File: config.mk
export PLATFORM = asap7
export DESIGN_NAME = uart_rx_fsm_flat
export DESIGN_NICKNAME = d
export VERILOG_FILES = /design/src/rtl/uart_rx_fsm_if.sv /design/src/rtl/uart_rx_fsm.sv /design/src/flat_wrapper.sv
export SDC_FILE = /design/constraint.sdc
export NUM_CORES = 1
export LEC_CHECK = 0
export BUFFER_PORTS_ARGS = -buffer_cell BUFx2_ASAP7_75t_R
export CELL_PAD_IN_SITES_DETAIL_PLACEMENT = 0
export CELL_PAD_IN_SITES_GLOBAL_PLACEMENT = 1
export CORE_ASPECT_RATIO = 1.25
export CORE_MARGIN = 2
export CORE_UTILIZATION = 43
export CORNER = TC
export DETAILED_ROUTE_END_ITERATION = 8
export GPL_ROUTABILITY_DRIVEN = 0
export GPL_TIMING_DRIVEN = 0
export PLACE_DENSITY_LB_ADDON = 0.1
export SETUP_SLACK_MARGIN = 40.0
export SYNTH_ARGS = -nofsm -noshare
export SYNTH_HDL_FRONTEND = slang
export SYNTH_SLANG_ARGS = --single-unit
File: constraint.sdc
# times in ps, capacitances in fF
create_clock -name CLK -period 320 [get_ports CLK]
set_input_delay 64 -clock CLK [delete_from_list [all_inputs] [get_ports CLK]]
set_output_delay 64 -clock CLK [all_outputs]
set_load 1 [all_outputs]
File: src/rtl/uart_rx_fsm_if.sv
// uart_rx_fsm_if: serial line, checker handshakes and frame result strobes of the UART RX sequencer.
interface uart_rx_fsm_if #(parameter int PRESC_W = 6);
  logic               RX_IN;
  logic [PRESC_W-1:0] Prescale;
  logic               PAR_EN;
  logic               strt_glitch;
  logic               par_err;
  logic               stp_err;
  logic               samp_en;
  logic               deser_en;
  logic               strt_chk_en;
  logic               par_chk_en;
  logic               stp_chk_en;
  logic               data_valid;
  logic               frame_err;
  logic               parity_err;
  modport master (
    output RX_IN, Prescale, PAR_EN, strt_glitch, par_err, stp_err,
    input  samp_en, deser_en, strt_chk_en, par_chk_en, stp_chk_en, data_valid, frame_err, parity_err
  );
  modport slave (
    input  RX_IN, Prescale, PAR_EN, strt_glitch, par_err, stp_err,
    output samp_en, deser_en, strt_chk_en, par_chk_en, stp_chk_en, data_valid, frame_err, parity_err
  );
endinterface

File: src/rtl/uart_rx_fsm.sv
// uart_rx_fsm: UART RX sequencer timing each bit with an oversampling edge counter,
// strobing sampler/deserializer/checkers and emitting one result pulse per frame.
module uart_rx_fsm #(
  parameter int DATA_WIDTH = 8,
  parameter int PRESC_W    = 6
) (
  input logic           CLK,
  input logic           RST,
  uart_rx_fsm_if.slave  bus
);
  localparam int BW = (DATA_WIDTH > 1) ? $clog2(DATA_WIDTH) : 1;
  localparam logic [BW-1:0] LAST_BIT = BW'(DATA_WIDTH - 1);
  typedef enum logic [2:0] {IDLE, START, DATA, PARITY, STOP} state_t;
  state_t             state_q, state_d;
  logic [PRESC_W-1:0] edge_q, edge_d, presc_q, presc_d, half, last;
  logic [BW-1:0]      bit_q, bit_d;
  logic               glitch_q, glitch_d, perr_q, perr_d, serr_q, serr_d;
  logic               dv_q, dv_d, fe_q, fe_d, pe_q, pe_d;
  logic               active, bit_end, chk_edge, res_edge;
  assign half     = presc_q >> 1;
  assign last     = presc_q - PRESC_W'(1);
  assign active   = state_q != IDLE;
  assign bit_end  = active && edge_q == last;
  assign chk_edge = active && edge_q == half + PRESC_W'(2);
  assign res_edge = active && edge_q == half + PRESC_W'(3);
  assign bus.samp_en     = active && (edge_q == half - PRESC_W'(1) || edge_q == half || edge_q == half + PRESC_W'(1));
  assign bus.strt_chk_en = chk_edge && state_q == START;
  assign bus.deser_en    = chk_edge && state_q == DATA;
  assign bus.par_chk_en  = chk_edge && state_q == PARITY;
  assign bus.stp_chk_en  = chk_edge && state_q == STOP;
  assign bus.data_valid  = dv_q;
  assign bus.frame_err   = fe_q;
  assign bus.parity_err  = pe_q;
  always_comb begin
    state_d  = state_q;
    edge_d   = edge_q;
    presc_d  = presc_q;
    bit_d    = bit_q;
    glitch_d = glitch_q | (res_edge && state_q == START && bus.strt_glitch);
    perr_d   = perr_q | (res_edge && state_q == PARITY && bus.par_err);
    serr_d   = serr_q | (res_edge && state_q == STOP && bus.stp_err);
    dv_d     = 1'b0;
    fe_d     = 1'b0;
    pe_d     = 1'b0;
    if (!active) begin
      glitch_d = 1'b0;
      perr_d   = 1'b0;
      serr_d   = 1'b0;
      edge_d   = bus.RX_IN ? '0 : PRESC_W'(1);
      state_d  = bus.RX_IN ? IDLE : START;
      presc_d  = bus.RX_IN ? presc_q : bus.Prescale;
    end else begin
      edge_d = bit_end ? '0 : edge_q + PRESC_W'(1);
      // a checker result arriving on the bit-end cycle is folded in through the _d latches
      if (bit_end) begin
        case (state_q)
          START: begin
            state_d = glitch_d ? IDLE : DATA;
            bit_d   = '0;
          end
          DATA: begin
            bit_d   = bit_q + BW'(1);
            state_d = bit_q != LAST_BIT ? DATA : bus.PAR_EN ? PARITY : STOP;
          end
          PARITY: state_d = STOP;
          default: begin
            state_d = IDLE;
            dv_d    = !(perr_d || serr_d);
            fe_d    = serr_d;
            pe_d    = perr_d;
          end
        endcase
      end
    end
  end
  always_ff @(posedge CLK or negedge RST) begin
    if (!RST) begin
      state_q  <= IDLE;
      edge_q   <= '0;
      presc_q  <= '0;
      bit_q    <= '0;
      glitch_q <= 1'b0;
      perr_q   <= 1'b0;
      serr_q   <= 1'b0;
      dv_q     <= 1'b0;
      fe_q     <= 1'b0;
      pe_q     <= 1'b0;
    end else begin
      state_q  <= state_d;
      edge_q   <= edge_d;
      presc_q  <= presc_d;
      bit_q    <= bit_d;
      glitch_q <= glitch_d;
      perr_q   <= perr_d;
      serr_q   <= serr_d;
      dv_q     <= dv_d;
      fe_q     <= fe_d;
      pe_q     <= pe_d;
    end
  end
endmodule

File: src/flat_wrapper.sv
// flat-port wrapper written by rule: the top's interface ports become plain ports
module uart_rx_fsm_flat 
#(
  parameter int DATA_WIDTH = 8,
  parameter int PRESC_W    = 6
)
  (CLK, RST, bus_RX_IN, bus_Prescale, bus_PAR_EN, bus_strt_glitch, bus_par_err, bus_stp_err, bus_samp_en, bus_deser_en, bus_strt_chk_en, bus_par_chk_en, bus_stp_chk_en, bus_data_valid, bus_frame_err, bus_parity_err);
  uart_rx_fsm_if #(.PRESC_W(PRESC_W)) bus_i ();
  input logic CLK;
  input logic RST;
  input wire logic [$bits(bus_i.RX_IN)-1:0] bus_RX_IN;
  input wire logic [$bits(bus_i.Prescale)-1:0] bus_Prescale;
  input wire logic [$bits(bus_i.PAR_EN)-1:0] bus_PAR_EN;
  input wire logic [$bits(bus_i.strt_glitch)-1:0] bus_strt_glitch;
  input wire logic [$bits(bus_i.par_err)-1:0] bus_par_err;
  input wire logic [$bits(bus_i.stp_err)-1:0] bus_stp_err;
  output wire logic [$bits(bus_i.samp_en)-1:0] bus_samp_en;
  output wire logic [$bits(bus_i.deser_en)-1:0] bus_deser_en;
  output wire logic [$bits(bus_i.strt_chk_en)-1:0] bus_strt_chk_en;
  output wire logic [$bits(bus_i.par_chk_en)-1:0] bus_par_chk_en;
  output wire logic [$bits(bus_i.stp_chk_en)-1:0] bus_stp_chk_en;
  output wire logic [$bits(bus_i.data_valid)-1:0] bus_data_valid;
  output wire logic [$bits(bus_i.frame_err)-1:0] bus_frame_err;
  output wire logic [$bits(bus_i.parity_err)-1:0] bus_parity_err;
  assign bus_i.RX_IN = bus_RX_IN;
  assign bus_i.Prescale = bus_Prescale;
  assign bus_i.PAR_EN = bus_PAR_EN;
  assign bus_i.strt_glitch = bus_strt_glitch;
  assign bus_i.par_err = bus_par_err;
  assign bus_i.stp_err = bus_stp_err;
  assign bus_samp_en = bus_i.samp_en;
  assign bus_deser_en = bus_i.deser_en;
  assign bus_strt_chk_en = bus_i.strt_chk_en;
  assign bus_par_chk_en = bus_i.par_chk_en;
  assign bus_stp_chk_en = bus_i.stp_chk_en;
  assign bus_data_valid = bus_i.data_valid;
  assign bus_frame_err = bus_i.frame_err;
  assign bus_parity_err = bus_i.parity_err;
  uart_rx_fsm #(.DATA_WIDTH(DATA_WIDTH), .PRESC_W(PRESC_W)) u_core (.CLK(CLK), .RST(RST), .bus(bus_i));
endmodule
==> summary.txt, run 1 <==
STA
  • Fmax achieved: around 2500 MHz
  • Worst slew pin tran: around 110 ps
  • Final WS setup: -86.1 ps
  • Clock Skew: roughly 6.4 ps
  • Max_slew headroom: 65.3%
  • RSZ-0062 raised after global routing: yes
  • Setup Viol. Count Final: 20
  • Tmin final: a little over 400 ps
  • Final hold violation count: 0
  • Fin crit share: 127%
  • Max-slew violations: 0

Cells and area
  • Share of layout cells above drive strength 1: around 37%
  • Register Area: 9.10 µm²
  • ANT cells: 0
  • Area growth syn-to-layout: 26.0%
  • Multi-input gate area: ~15 µm²
  • Nets: around 270
  • Filler Cell Count: between 300 and 400

Job
  • Max-cap viol count: 0

Power
  • VDD IR max: between 4 and 5 mV
  • Pwr Density: around 23000 mW/mm²
  • Sw Share: between 40% and 50%
  • Leakage power: around 24 nW
  • Sw Pwr: approximately 300 µW
  • Int Pwr: between 400 and 500 µW
  • Clock share of power: ~5.3%
  • Tot Pwr: ~740 µW
  • Sequential share of power: 21.0%
  • Combinational power share: approximately three quarters

Synthesis
  • Compound-Gate Fraction of Synth Area: a little under a fifth
  • Most area-consuming cells after synthesis: DFFASRHQNx1 35%, NOR2x1 6.8%, XNOR2x2 6.2%
  • Synth cell count leaders: 24 x DFFASRHQNx1, 20 x NOR2x1, 18 x INVx1
  • Post-synth ARST share: 100%
  • Top-count cell post-synth: DFFASRHQNx1
  • Largest family of logic cells by synthesized area: simple AND/OR/NAND/NOR gates
  • Yosys top cell area share: between 30% and 40%
  • Simple-gate share of the synthesized area: a little over a quarter
  • Yosys reg bits: 24
  • Syn. warnings: 1
  • Mapped Cells: 191
  • Post-synthesis cell type count: 35
  • XOR/XNOR Fraction of Synth Area: a little over a tenth
  • Post-Syn Area per Cell: 0.136 µm²
  • Cell taking the most area after synthesis: DFFASRHQNx1
  • Post-synthesis sequential area ratio: 35.1%
  • Adder-Cell Fraction of Synth Area: 0%
  • Cell area after synthesis: about 26 µm²
  • Ys flop type: DFFASRHQNx1

Outcome
  • Failing checks: negative setup slack
  • Status: finished with violations

CTS
  • Clk sinks: 24
  • Worst-path clk slew: between 40 and 50 ps
  • CTS Buf Count: 3
  • Clock insertion delay at the later pin of the skew report: between 50 and 60 ps
  • Root buffer cell: BUFx2
  • Max Buffers Root-to-Sink: 2
  • TritonCTS clock tree: built
  • H-tree depth: 1

Routing
  • Drt first-iter violations: between 40 and 50
  • # DRC: 0
  • Wire per inst: between 1.5 and 2 µm
  • DRT antenna net count: 0
  • Vias per cell: 6.01
  • DR pass1 iterations: 3
  • Vias: 1900
  • Drt total wl: around 510 µm

Worst setup path
  • Crit path arrival time: around 340 ps
  • CP Class: reg2out
  • Crit-path cells: BUFx6f, XNOR2x2, XNOR2x2, AOI22x1, OR4x1, NOR3x1, AND4x1, BUFx3
  • Buf/Inv on CP: 2
  • Critical-path top delay cell: DFFASRHQNx1
  • Worst setup SP type: register
  • CP max stage delay: between 60 and 70 ps
  • Critical path endpoint category: primary output
  • Worst Path Required: ~260 ps
  • CP dominant cell by count: XNOR2x2
  • CP max FO: 4
  • Family with the most delay on the worst path: simple AND/OR/NAND/NOR gates

Place
  • Final HPWL DP: roughly 370 µm
  • Pre-CTS setup slack: -38.2 ps
  • Port bufs: 20

Global routing
  • Total track usage: 4.44%
  • GR Overflow Total: 0
  • Largest net degree at the start of global routing: 25
  • Vias in the first global route: approximately 1800
  • First-pass GRT wire length: ~830 µm

Die
  • IO Pins: 21
  • Die height: approximately 13 µm
  • Die area: 139 µm²
  • Core ar.: between 50 and 60 µm²
  • Starting density of the core: a little under half
  • DIE WIDTH: ~11 µm
  • FP Rows: 31

Worst hold path
  • Tightest Hold Check Type: in2async
==> area by class of cell <==
| class | instances | share of cell area, % |
|---|---|---|
| Multi-Input combinational cell | 132 | 44.7 |
| Sequential cell | 24 | 27.9 |
| Timing Repair Buffer | 36 | 9.79 |
| Buffer | 16 | 5.54 |
| Tap cell | 62 | 5.54 |
| Tie cell | 24 | 3.22 |
| Inverter | 18 | 2.41 |
| Clock buffer | 3 | 0.671 |
| Clock inverter | 1 | 0.224 |
==> stage by stage <==
step                std cells  cell area (µm²)  utilization (%)  setup TNS, ps  hold WS, ps
floorplan                 214             26.9                -          -12.8         42.8
global placement          296             30.2             52.6           -161         71.0
detailed placement        296             30.2             52.6           -158         71.9
CTS                       311             32.0             55.8           -519         20.2
global route              316             32.6             56.8           -842         18.8
finish                    316             32.6             56.8           -623         17.6
==> flip-flops by register name (all words and copies together) (netlist names) <==
signal / cells
u_core.presc_q: 6
u_core.edge_q: 6
u_core.bus.parity_err: 1
u_core.bit_q: 3
u_core.bus.frame_err: 1
u_core.glitch_q: 1
u_core.serr_q: 1
u_core.perr_q: 1
u_core.state_q: 3
u_core.bus.data_valid: 1
==> logic make-up (layout without fill, tap and decap cells) <==
logic type	count (synthesis)	count (layout)
and+or+nand+nor	73	73
AOI/OAI and AO/OA	42	42
xor gates and xnor gates	17	17
DFF	24	24
buffers and inverters	34	74
other	1	24
==> cell usage in the layout, fill, tap and decap left out, drive strengths merged, types with 3 or more instances in the layout <==
master      n
OAI21       6
AND2        7
DFFASRHQN  24
XOR2        6
AND3       16
AND4        9
XNOR2      11
AO221       3
OR4         3
OR3         5
TIEHI      24
INV        19
BUF        55
NOR2       21
OA21        4
AOI21       6
NAND2       6
AO21       14
==> path summary, 6_finish.rpt <==
kind                                               start                              to  slack (ps)  depth (start not counted)
setup / recovery           u_core.presc_q[3]$_DFFE_PN0P_                  bus_par_chk_en         -86                          8
hold / removal                                       RST   u_core.state_q[2]$_DFFE_PN0P_          18                          1
setup reg to reg           u_core.presc_q[2]$_DFFE_PN0P_     u_core.bit_q[2]$_DFFE_PN0P_         -26                         11
hold reg to reg                  u_core.serr_q$_DFF_PN0_  u_core.bus.frame_err$_DFF_PN0_          69                          3
max in group asynchronous                            RST   u_core.presc_q[2]$_DFFE_PN0P_         269                          1
min in group CLK                         bus_Prescale[5]   u_core.presc_q[5]$_DFFE_PN0P_          26                          2
==> routing by layer <==
metal  part of all wire (%)  routed length [µm]  GRT usage, %  vias up
M7                        0                   0             0        -
M1                        -                   -             -      745
M2                       36                 184          9.15     1070
M3                       54                 271          9.33       70
M4                      6.1                  31          1.45       15
M6                        0                   0             0        0
M5                      3.6                  18          1.51        0
==> power groups by stage <==
stage               Sequential (mW)  Clock (mW)  Combinational, mW
global route                  0.159      0.0430              0.570
floorplan                     0.159           0              0.431
detailed placement            0.163           0              0.473
global placement              0.163           0              0.473
CTS                           0.158      0.0406              0.526
finish                        0.156      0.0395              0.547
==> repair_timing <==
action | CTS | global route
gates cloned | 1 | 0
hold buffers | 0 | 0
resized for setup | 17 | 4
setup buffers | 10 | 5
setup endpoints to repair | 23 | 29
pin swaps | 9 | 11
No activity file was read; power rests on OpenSTA's default activity.
==> run 2: changes to the inputs <==
CORE_UTILIZATION = 50   (was 43)
clock period = 470 ps   (was 320 ps; I/O delays follow)
==> summary.txt, run 2 (same netlist as run 1, synthesis figures left out) <==
Cells and area
  • ANT cells: 0 (unchanged)
  • Area growth syn-to-layout: 22.5%
  • Multi-input gate area: 14.5 µm² (-0.50%)
  • Fin cells: 306 (-3.2%)
  • Biggest regs: u_core.edge_q (6), u_core.presc_q (6)
  • Register Area: 9.10 µm² (unchanged)
  • Share of layout cells above drive strength 1: 34.7% (-2.3 points)
  • Most frequent cells in the layout: 24 x DFFASRHQNx1, 24 x TIEHIx1, 22 x BUFx2, 20 x NOR2x1
  • Nets: 262 (-2.2%)
  • Filler Cell Count: 278 (-24%)

STA
  • Setup Viol. Count Final: 0 (-100%)
  • Fin crit share: between 90 and 100%
  • Max-slew violations: 0 (unchanged)
  • RSZ-0062 raised after global routing: yes
  • Max_slew headroom: 66.6% (+1.4 points)
  • Clock Skew: 4.90 ps (-1.47 ps)
  • Fmax achieved: around 2300 MHz
  • Post-Route Setup TNS: 0 ps (+623 ps)
  • Worst slew pin tran: 107 ps (-4.35 ps)
  • Final hold violation count: 0 (unchanged)
  • Tmin final: 434 ps

Worst setup path
  • CP Class: reg2out
  • Worst setup SP type: register
  • CP max FO: 4 (unchanged)
  • CP dominant cell by count: XNOR2x2
  • Critical path endpoint category: primary output
  • Critical-path top delay cell: DFFASRHQNx1
  • Worst Path Required: 376 ps (+120 ps)
  • Crit-path cells: BUFx6f, XNOR2x2, XNOR2x2, AOI22x1, OR4x1, NOR3x1, AND4x1, BUFx3
  • Crit path arrival time: 340 ps (-2 ps)
  • CP max stage delay: 67 ps (about the same)
  • Setup crit start: u_core.presc_q[3]$_DFFE_PN0P_
  • FF-to-FF Start: u_core.presc_q[3]$_DFFE_PN0P_

Outcome
  • Status: finished, final reports clean

CTS
  • Worst-path clk slew: 41 ps (-5 ps)
  • CTS Buf Count: 3 (unchanged)
  • Clk sinks: 24 (unchanged)
  • H-tree depth: 1 (unchanged)
  • TritonCTS clock tree: built
  • Max Buffers Root-to-Sink: 2 (unchanged)
  • Root buffer cell: BUFx2
  • Clock insertion delay at the later pin of the skew report: 49 ps (-2 ps)

Die
  • DIE WIDTH: 10.4 µm (-4.6%)
  • Starting density of the core: 51.9% (+6.8 points)
  • IO Pins: 21 (unchanged)
  • Core ar.: 49.9 µm² (-13%)
  • Die area: 126 µm² (-9.3%)
  • Die height: 12.0 µm (-5.0%)
  • FP Rows: 29 (-6.5%)

Power
  • Sw Share: 41.1% (about the same)
  • Clock share of power: 6.4% (+1.1 points)
  • VDD IR max: 2.98 mV (-27%)
  • Int Pwr: 292 µW (-33%)
  • Combinational power share: 72.0% (-1.7 points)
  • Pwr Density: 15600 mW/mm² (-31%)
  • Sw Pwr: 204 µW (-33%)
  • Sequential share of power: 21.6% (+0.6 points)
  • Leakage power: 22.5 nW (-5.9%)

Global routing
  • First-pass GRT wire length: 829 µm (-0.60%)
  • Vias in the first global route: 1821 (+2.3%)
  • Total track usage: 4.90% (+0.46 points)
  • Largest net degree at the start of global routing: 25 (unchanged)
  • GR Overflow Total: 0 (unchanged)

Routing
  • # DRC: 0 (unchanged)
  • DR pass1 iterations: 4 (+1)
  • Vias: 1857 (-2.3%)
  • DRT antenna net count: 0 (unchanged)
  • Drt first-iter violations: 65 (+35%)
  • Drt total wl: 489 µm (-3.2%)
  • Vias per cell: 6.07 (+0.93%)
  • Wire per inst: 1.60 µm (about the same)

Job
  • Max-cap viol count: 0 (unchanged)

Place
  • Placed cells: 292 (-1.4%)
  • Port bufs: 20 (unchanged)
  • Final HPWL DP: 375 µm (+2.0%)

Worst hold path
  • Tightest Hold Check Type: in2async
run 2: changes by cell type in the layout (fill, tap and decap cells not counted), sizes merged:
cell / change
BUF: -5
INV: -1
run 2: worst max-delay path, delay by kind of cell, from the launching register on:
family | cells | cell delay (ps)
buffers and inverters | 2 | 41
AND/OR/NAND/NOR | 3 | 104
XOR/XNOR | 2 | 67
AO/OA/AOI/OAI | 1 | 11
flip-flops | 1 | 67
run 2: area by class of cell:
type / count / area share [%]
plain buffers: 16 / 5.42
inverters: 18 / 2.48
multi-input cells: 132 / 45.7
well taps: 58 / 5.33
tie cells: 24 / 3.31
flip-flops and latches: 24 / 28.7
repair buffers: 30 / 7.81
clock buffers: 4 / 1.24
run 2: path summary, 6_finish.rpt:
kind	end	slack (ps)	cells after the start
worst max-delay path	bus_par_chk_en	36	8
worst min-delay path	u_core.bus.frame_err$_DFF_PN0_	52	1
worst max register to register	u_core.bit_q[2]$_DFFE_PN0P_	136	10
worst min register to register	u_core.bus.frame_err$_DFF_PN0_	69	3
max in group asynchronous	u_core.presc_q[1]$_DFFE_PN0P_	390	1
min in group CLK	u_core.presc_q[5]$_DFFE_PN0P_	57	2
run 2: power by group through the flow:
stage	sequential (mW)	clock (mW)	combinational [mW]
final	0.107	0.0318	0.357
after global routing	0.108	0.0351	0.370
after CTS	0.106	0.0326	0.349
after detailed placement	0.110	0	0.323
after global placement	0.110	0	0.317
after floorplan	0.108	0	0.293
run 2: metrics by stage:
step                      instance area, µm²  worst slack (ps)  power [mW]  hold slack [ps]  util (%)
final                                   31.7              36.2       0.495             52.1      63.6
after global routing                    31.7              26.3       0.514             50.9      63.6
after CTS                               31.4              35.5       0.488             53.0      62.9
after detailed placement                30.0              83.5       0.434             71.2      60.2
after global placement                  30.0              83.9       0.427             70.4      60.2
after floorplan                         26.9               114       0.401             68.0         -
run 2: per-layer routing:
metal	up-vias	GRT usage [%]	part of all wire [%]	wire, µm
M3	82	11.3	54	266
M1	734	-	-	-
M7	-	0	0	0
M6	0	0	0	0
M2	1027	9.69	37	180
M4	14	1.08	5.7	28
M5	0	1.35	2.7	13
run 2: what timing repair did:
item,4_1_cts,5_1_grt
gates resized for setup,7,3
pin swaps,6,7
cloned,0,0
hold buffers,0,0
setup buffers,7,3
endpoints found under the setup margin,5,5
==> run 3: changes to the inputs <==
CORE_UTILIZATION = 51   (was 50)
CTS_BUF_LIST = BUFx4_ASAP7_75t_R BUFx8_ASAP7_75t_R BUFx16f_ASAP7_75t_R   (was default)
==> summary.txt, run 3 (same netlist as run 1, synthesis figures left out) <==
CTS
  • Worst-path clk slew: 25 ps (-16 ps)
  • TritonCTS clock tree: built
  • CTS Buf Count: 3 (unchanged)
  • Max Buffers Root-to-Sink: 2 (unchanged)
  • Clock insertion delay at the later pin of the skew report: 53 ps (+4 ps)
  • Root buffer cell: BUFx4
  • H-tree depth: 1 (unchanged)
  • Clk sinks: 24 (unchanged)

Worst setup path
  • CP max FO: 7 (+3)
  • Flop-to-flop setup slack: 147 ps (+11 ps)
  • Crit path arrival time: 339 ps (about the same)
  • R2r endpoint: u_core.bit_q[2]$_DFFE_PN0P_
  • Worst setup SP type: register
  • Setup crit start: u_core.edge_q[3]$_DFF_PN0_
  • Critical path endpoint category: primary output
  • Worst Path Required: 376 ps (about the same)
  • FF-to-FF Start: u_core.presc_q[2]$_DFFE_PN0P_
  • CP Class: reg2out
  • R2r worst-path depth: 9 (-1)

Job
  • Max-cap viol count: 0 (unchanged)

STA
  • Setup Viol. Count Final: 0 (unchanged)
  • Clock Skew: 2.76 ps (-2.14 ps)
  • Final hold violation count: 0 (unchanged)
  • Final WS setup: 36.7 ps (+0.499 ps)
  • Fmax achieved: 2310 MHz (+0.11%)
  • Max-slew violations: 0 (unchanged)
  • Tmin final: 433 ps (-0.499 ps)
  • Fin crit share: 92.2% (-0.11 points)
  • Max_slew headroom: 66.2% (-0.39 points)
  • Worst slew pin tran: 108 ps (+1.24 ps)
  • RSZ-0062 raised after global routing: yes
  • Post-Route Setup TNS: 0 ps (unchanged)

Power
  • Pwr Density: 15700 mW/mm² (+0.34%)
  • Leakage power: 22.2 nW (-1.4%)
  • VDD IR max: 3.27 mV (+9.7%)

Cells and area
  • ANT cells: 0 (unchanged)
  • Final Cell Area: 31.5 µm² (-0.83%)
  • Area growth syn-to-layout: 21.5%
  • Share of layout cells above drive strength 1: 34.1% (-0.53 points)
  • Nets: 261 (-0.38%)
  • Most frequent cells in the layout: 24 x DFFASRHQNx1, 24 x TIEHIx1, 20 x NOR2x1, 19 x BUFx2, 18 x INVx1
  • Biggest regs: u_core.edge_q (6), u_core.presc_q (6)

Place
  • Pre-CTS setup slack: 82.6 ps (-0.953 ps)
  • Port bufs: 20 (unchanged)
  • Cell Area, Placed: 30.0 µm² (-0.19%)
  • Final HPWL DP: 372 µm (-0.99%)

Routing
  • Wire per inst: 1.60 µm (about the same)
  • Vias: 1838 (-1.0%)
  • Drt first-iter violations: 14 (-78%)
  • Vias per cell: 6.09 (+0.29%)
  • Drt total wl: 483 µm (-1.2%)
  • DRT antenna net count: 0 (unchanged)
  • DR pass1 iterations: 2 (-2)
  • # DRC: 0 (unchanged)

Global routing
  • First-pass GRT wire length: 803 µm (-3.1%)
  • Total track usage: 4.85% (-0.045 points)
  • Largest net degree at the start of global routing: 25 (unchanged)
  • GR Overflow Total: 0 (unchanged)
  • M2 global-route usage: 9.69% (about the same)
  • Vias in the first global route: 1776 (-2.5%)
  • Grt M4 use: 1.12% (+0.038 points)
  • M3 Use GR: 11.1% (-0.18 points)
  • GRT Max-Usage Layer: M3

Worst hold path
  • Tightest Hold Check Type: in2async

Die
  • FP Rows: 28 (-3.4%)
  • Core ar.: 47.8 µm² (-4.3%)
  • DIE WIDTH: 10.4 µm (-0.60%)
  • Die height: 12.0 µm (-0.66%)
  • Starting density of the core: 54.2% (+2.3 points)
  • IO Pins: 21 (unchanged)
  • Die area: 124 µm² (-1.3%)

Outcome
  • Status: finished, final reports clean
## run 3: cell types whose count changed in the layout (fill, tap and decap cells not counted), sizes merged
| cell | previous run | this run |
|---|---|---|
| BUF | 50 | 48 |
## run 3: how the worst max path moves through the flow
stage                endpoint  slack (ps)
2_1_floorplan  bus_par_chk_en         114
6_report       bus_stp_chk_en          37
4_1_cts        bus_stp_chk_en          38
3_3_place_gp   bus_par_chk_en          84
3_5_place_dp   bus_stp_chk_en          83
5_1_grt        bus_stp_chk_en          30
## run 3: final cells by class
cell class / instances / area, µm²
well taps: 56 / 1.63
clock buffers: 3 / 0.306
tie cells: 24 / 1.05
multi-input cells: 132 / 14.5
fillers: 267 / 16.3
inverters: 18 / 0.787
repair buffers: 29 / 2.33
plain buffers: 16 / 1.75
flip-flops and latches: 24 / 9.10
## run 3: routing by layer
metal | vias up | wire [µm]
M1 | 732 | -
M7 | - | 0
M5 | 0 | 16
M3 | 73 | 262
M2 | 1022 | 176
M6 | 0 | 0
M4 | 11 | 28
## run 3: report_power, final
group | total (mW) | internal (mW) | switching, mW
Combinational | 0.357 | 0.188 | 0.168
Clock | 0.0291 | 0.0117 | 0.0174
Sequential | 0.107 | 0.0904 | 0.0167
Total | 0.493 | 0.290 | 0.203
## run 3: critical path, cell delays in order (launching register included)
cell and delay, ps:
DFFASRHQNx1 63, BUFx6f 26, XNOR2x2 36, XNOR2x2 37, OR4x1 45, NOR3x1 25
AND4x1 34, BUFx3 18
## run 3: metrics by stage
| step | utilization, % | hold WS [ps] | total power, mW | std cells |
|---|---|---|---|---|
| 6_report | 65.9 | 51.6 | 0.493 | 302 |
| 5_1_grt | 65.9 | 53.2 | 0.510 | 302 |
| 4_1_cts | 64.8 | 53.9 | 0.478 | 298 |
| 3_5_place_dp | 62.8 | 71.7 | 0.433 | 290 |
| 3_3_place_gp | 62.8 | 70.2 | 0.426 | 290 |
| 2_1_floorplan | - | 68.0 | 0.401 | 214 |
## run 3: timing repair
action,CTS,global route
setup endpoints to repair,5,5
pin swaps,4,7
gates resized for setup,4,7
setup buffers,5,4
hold buffers,0,0
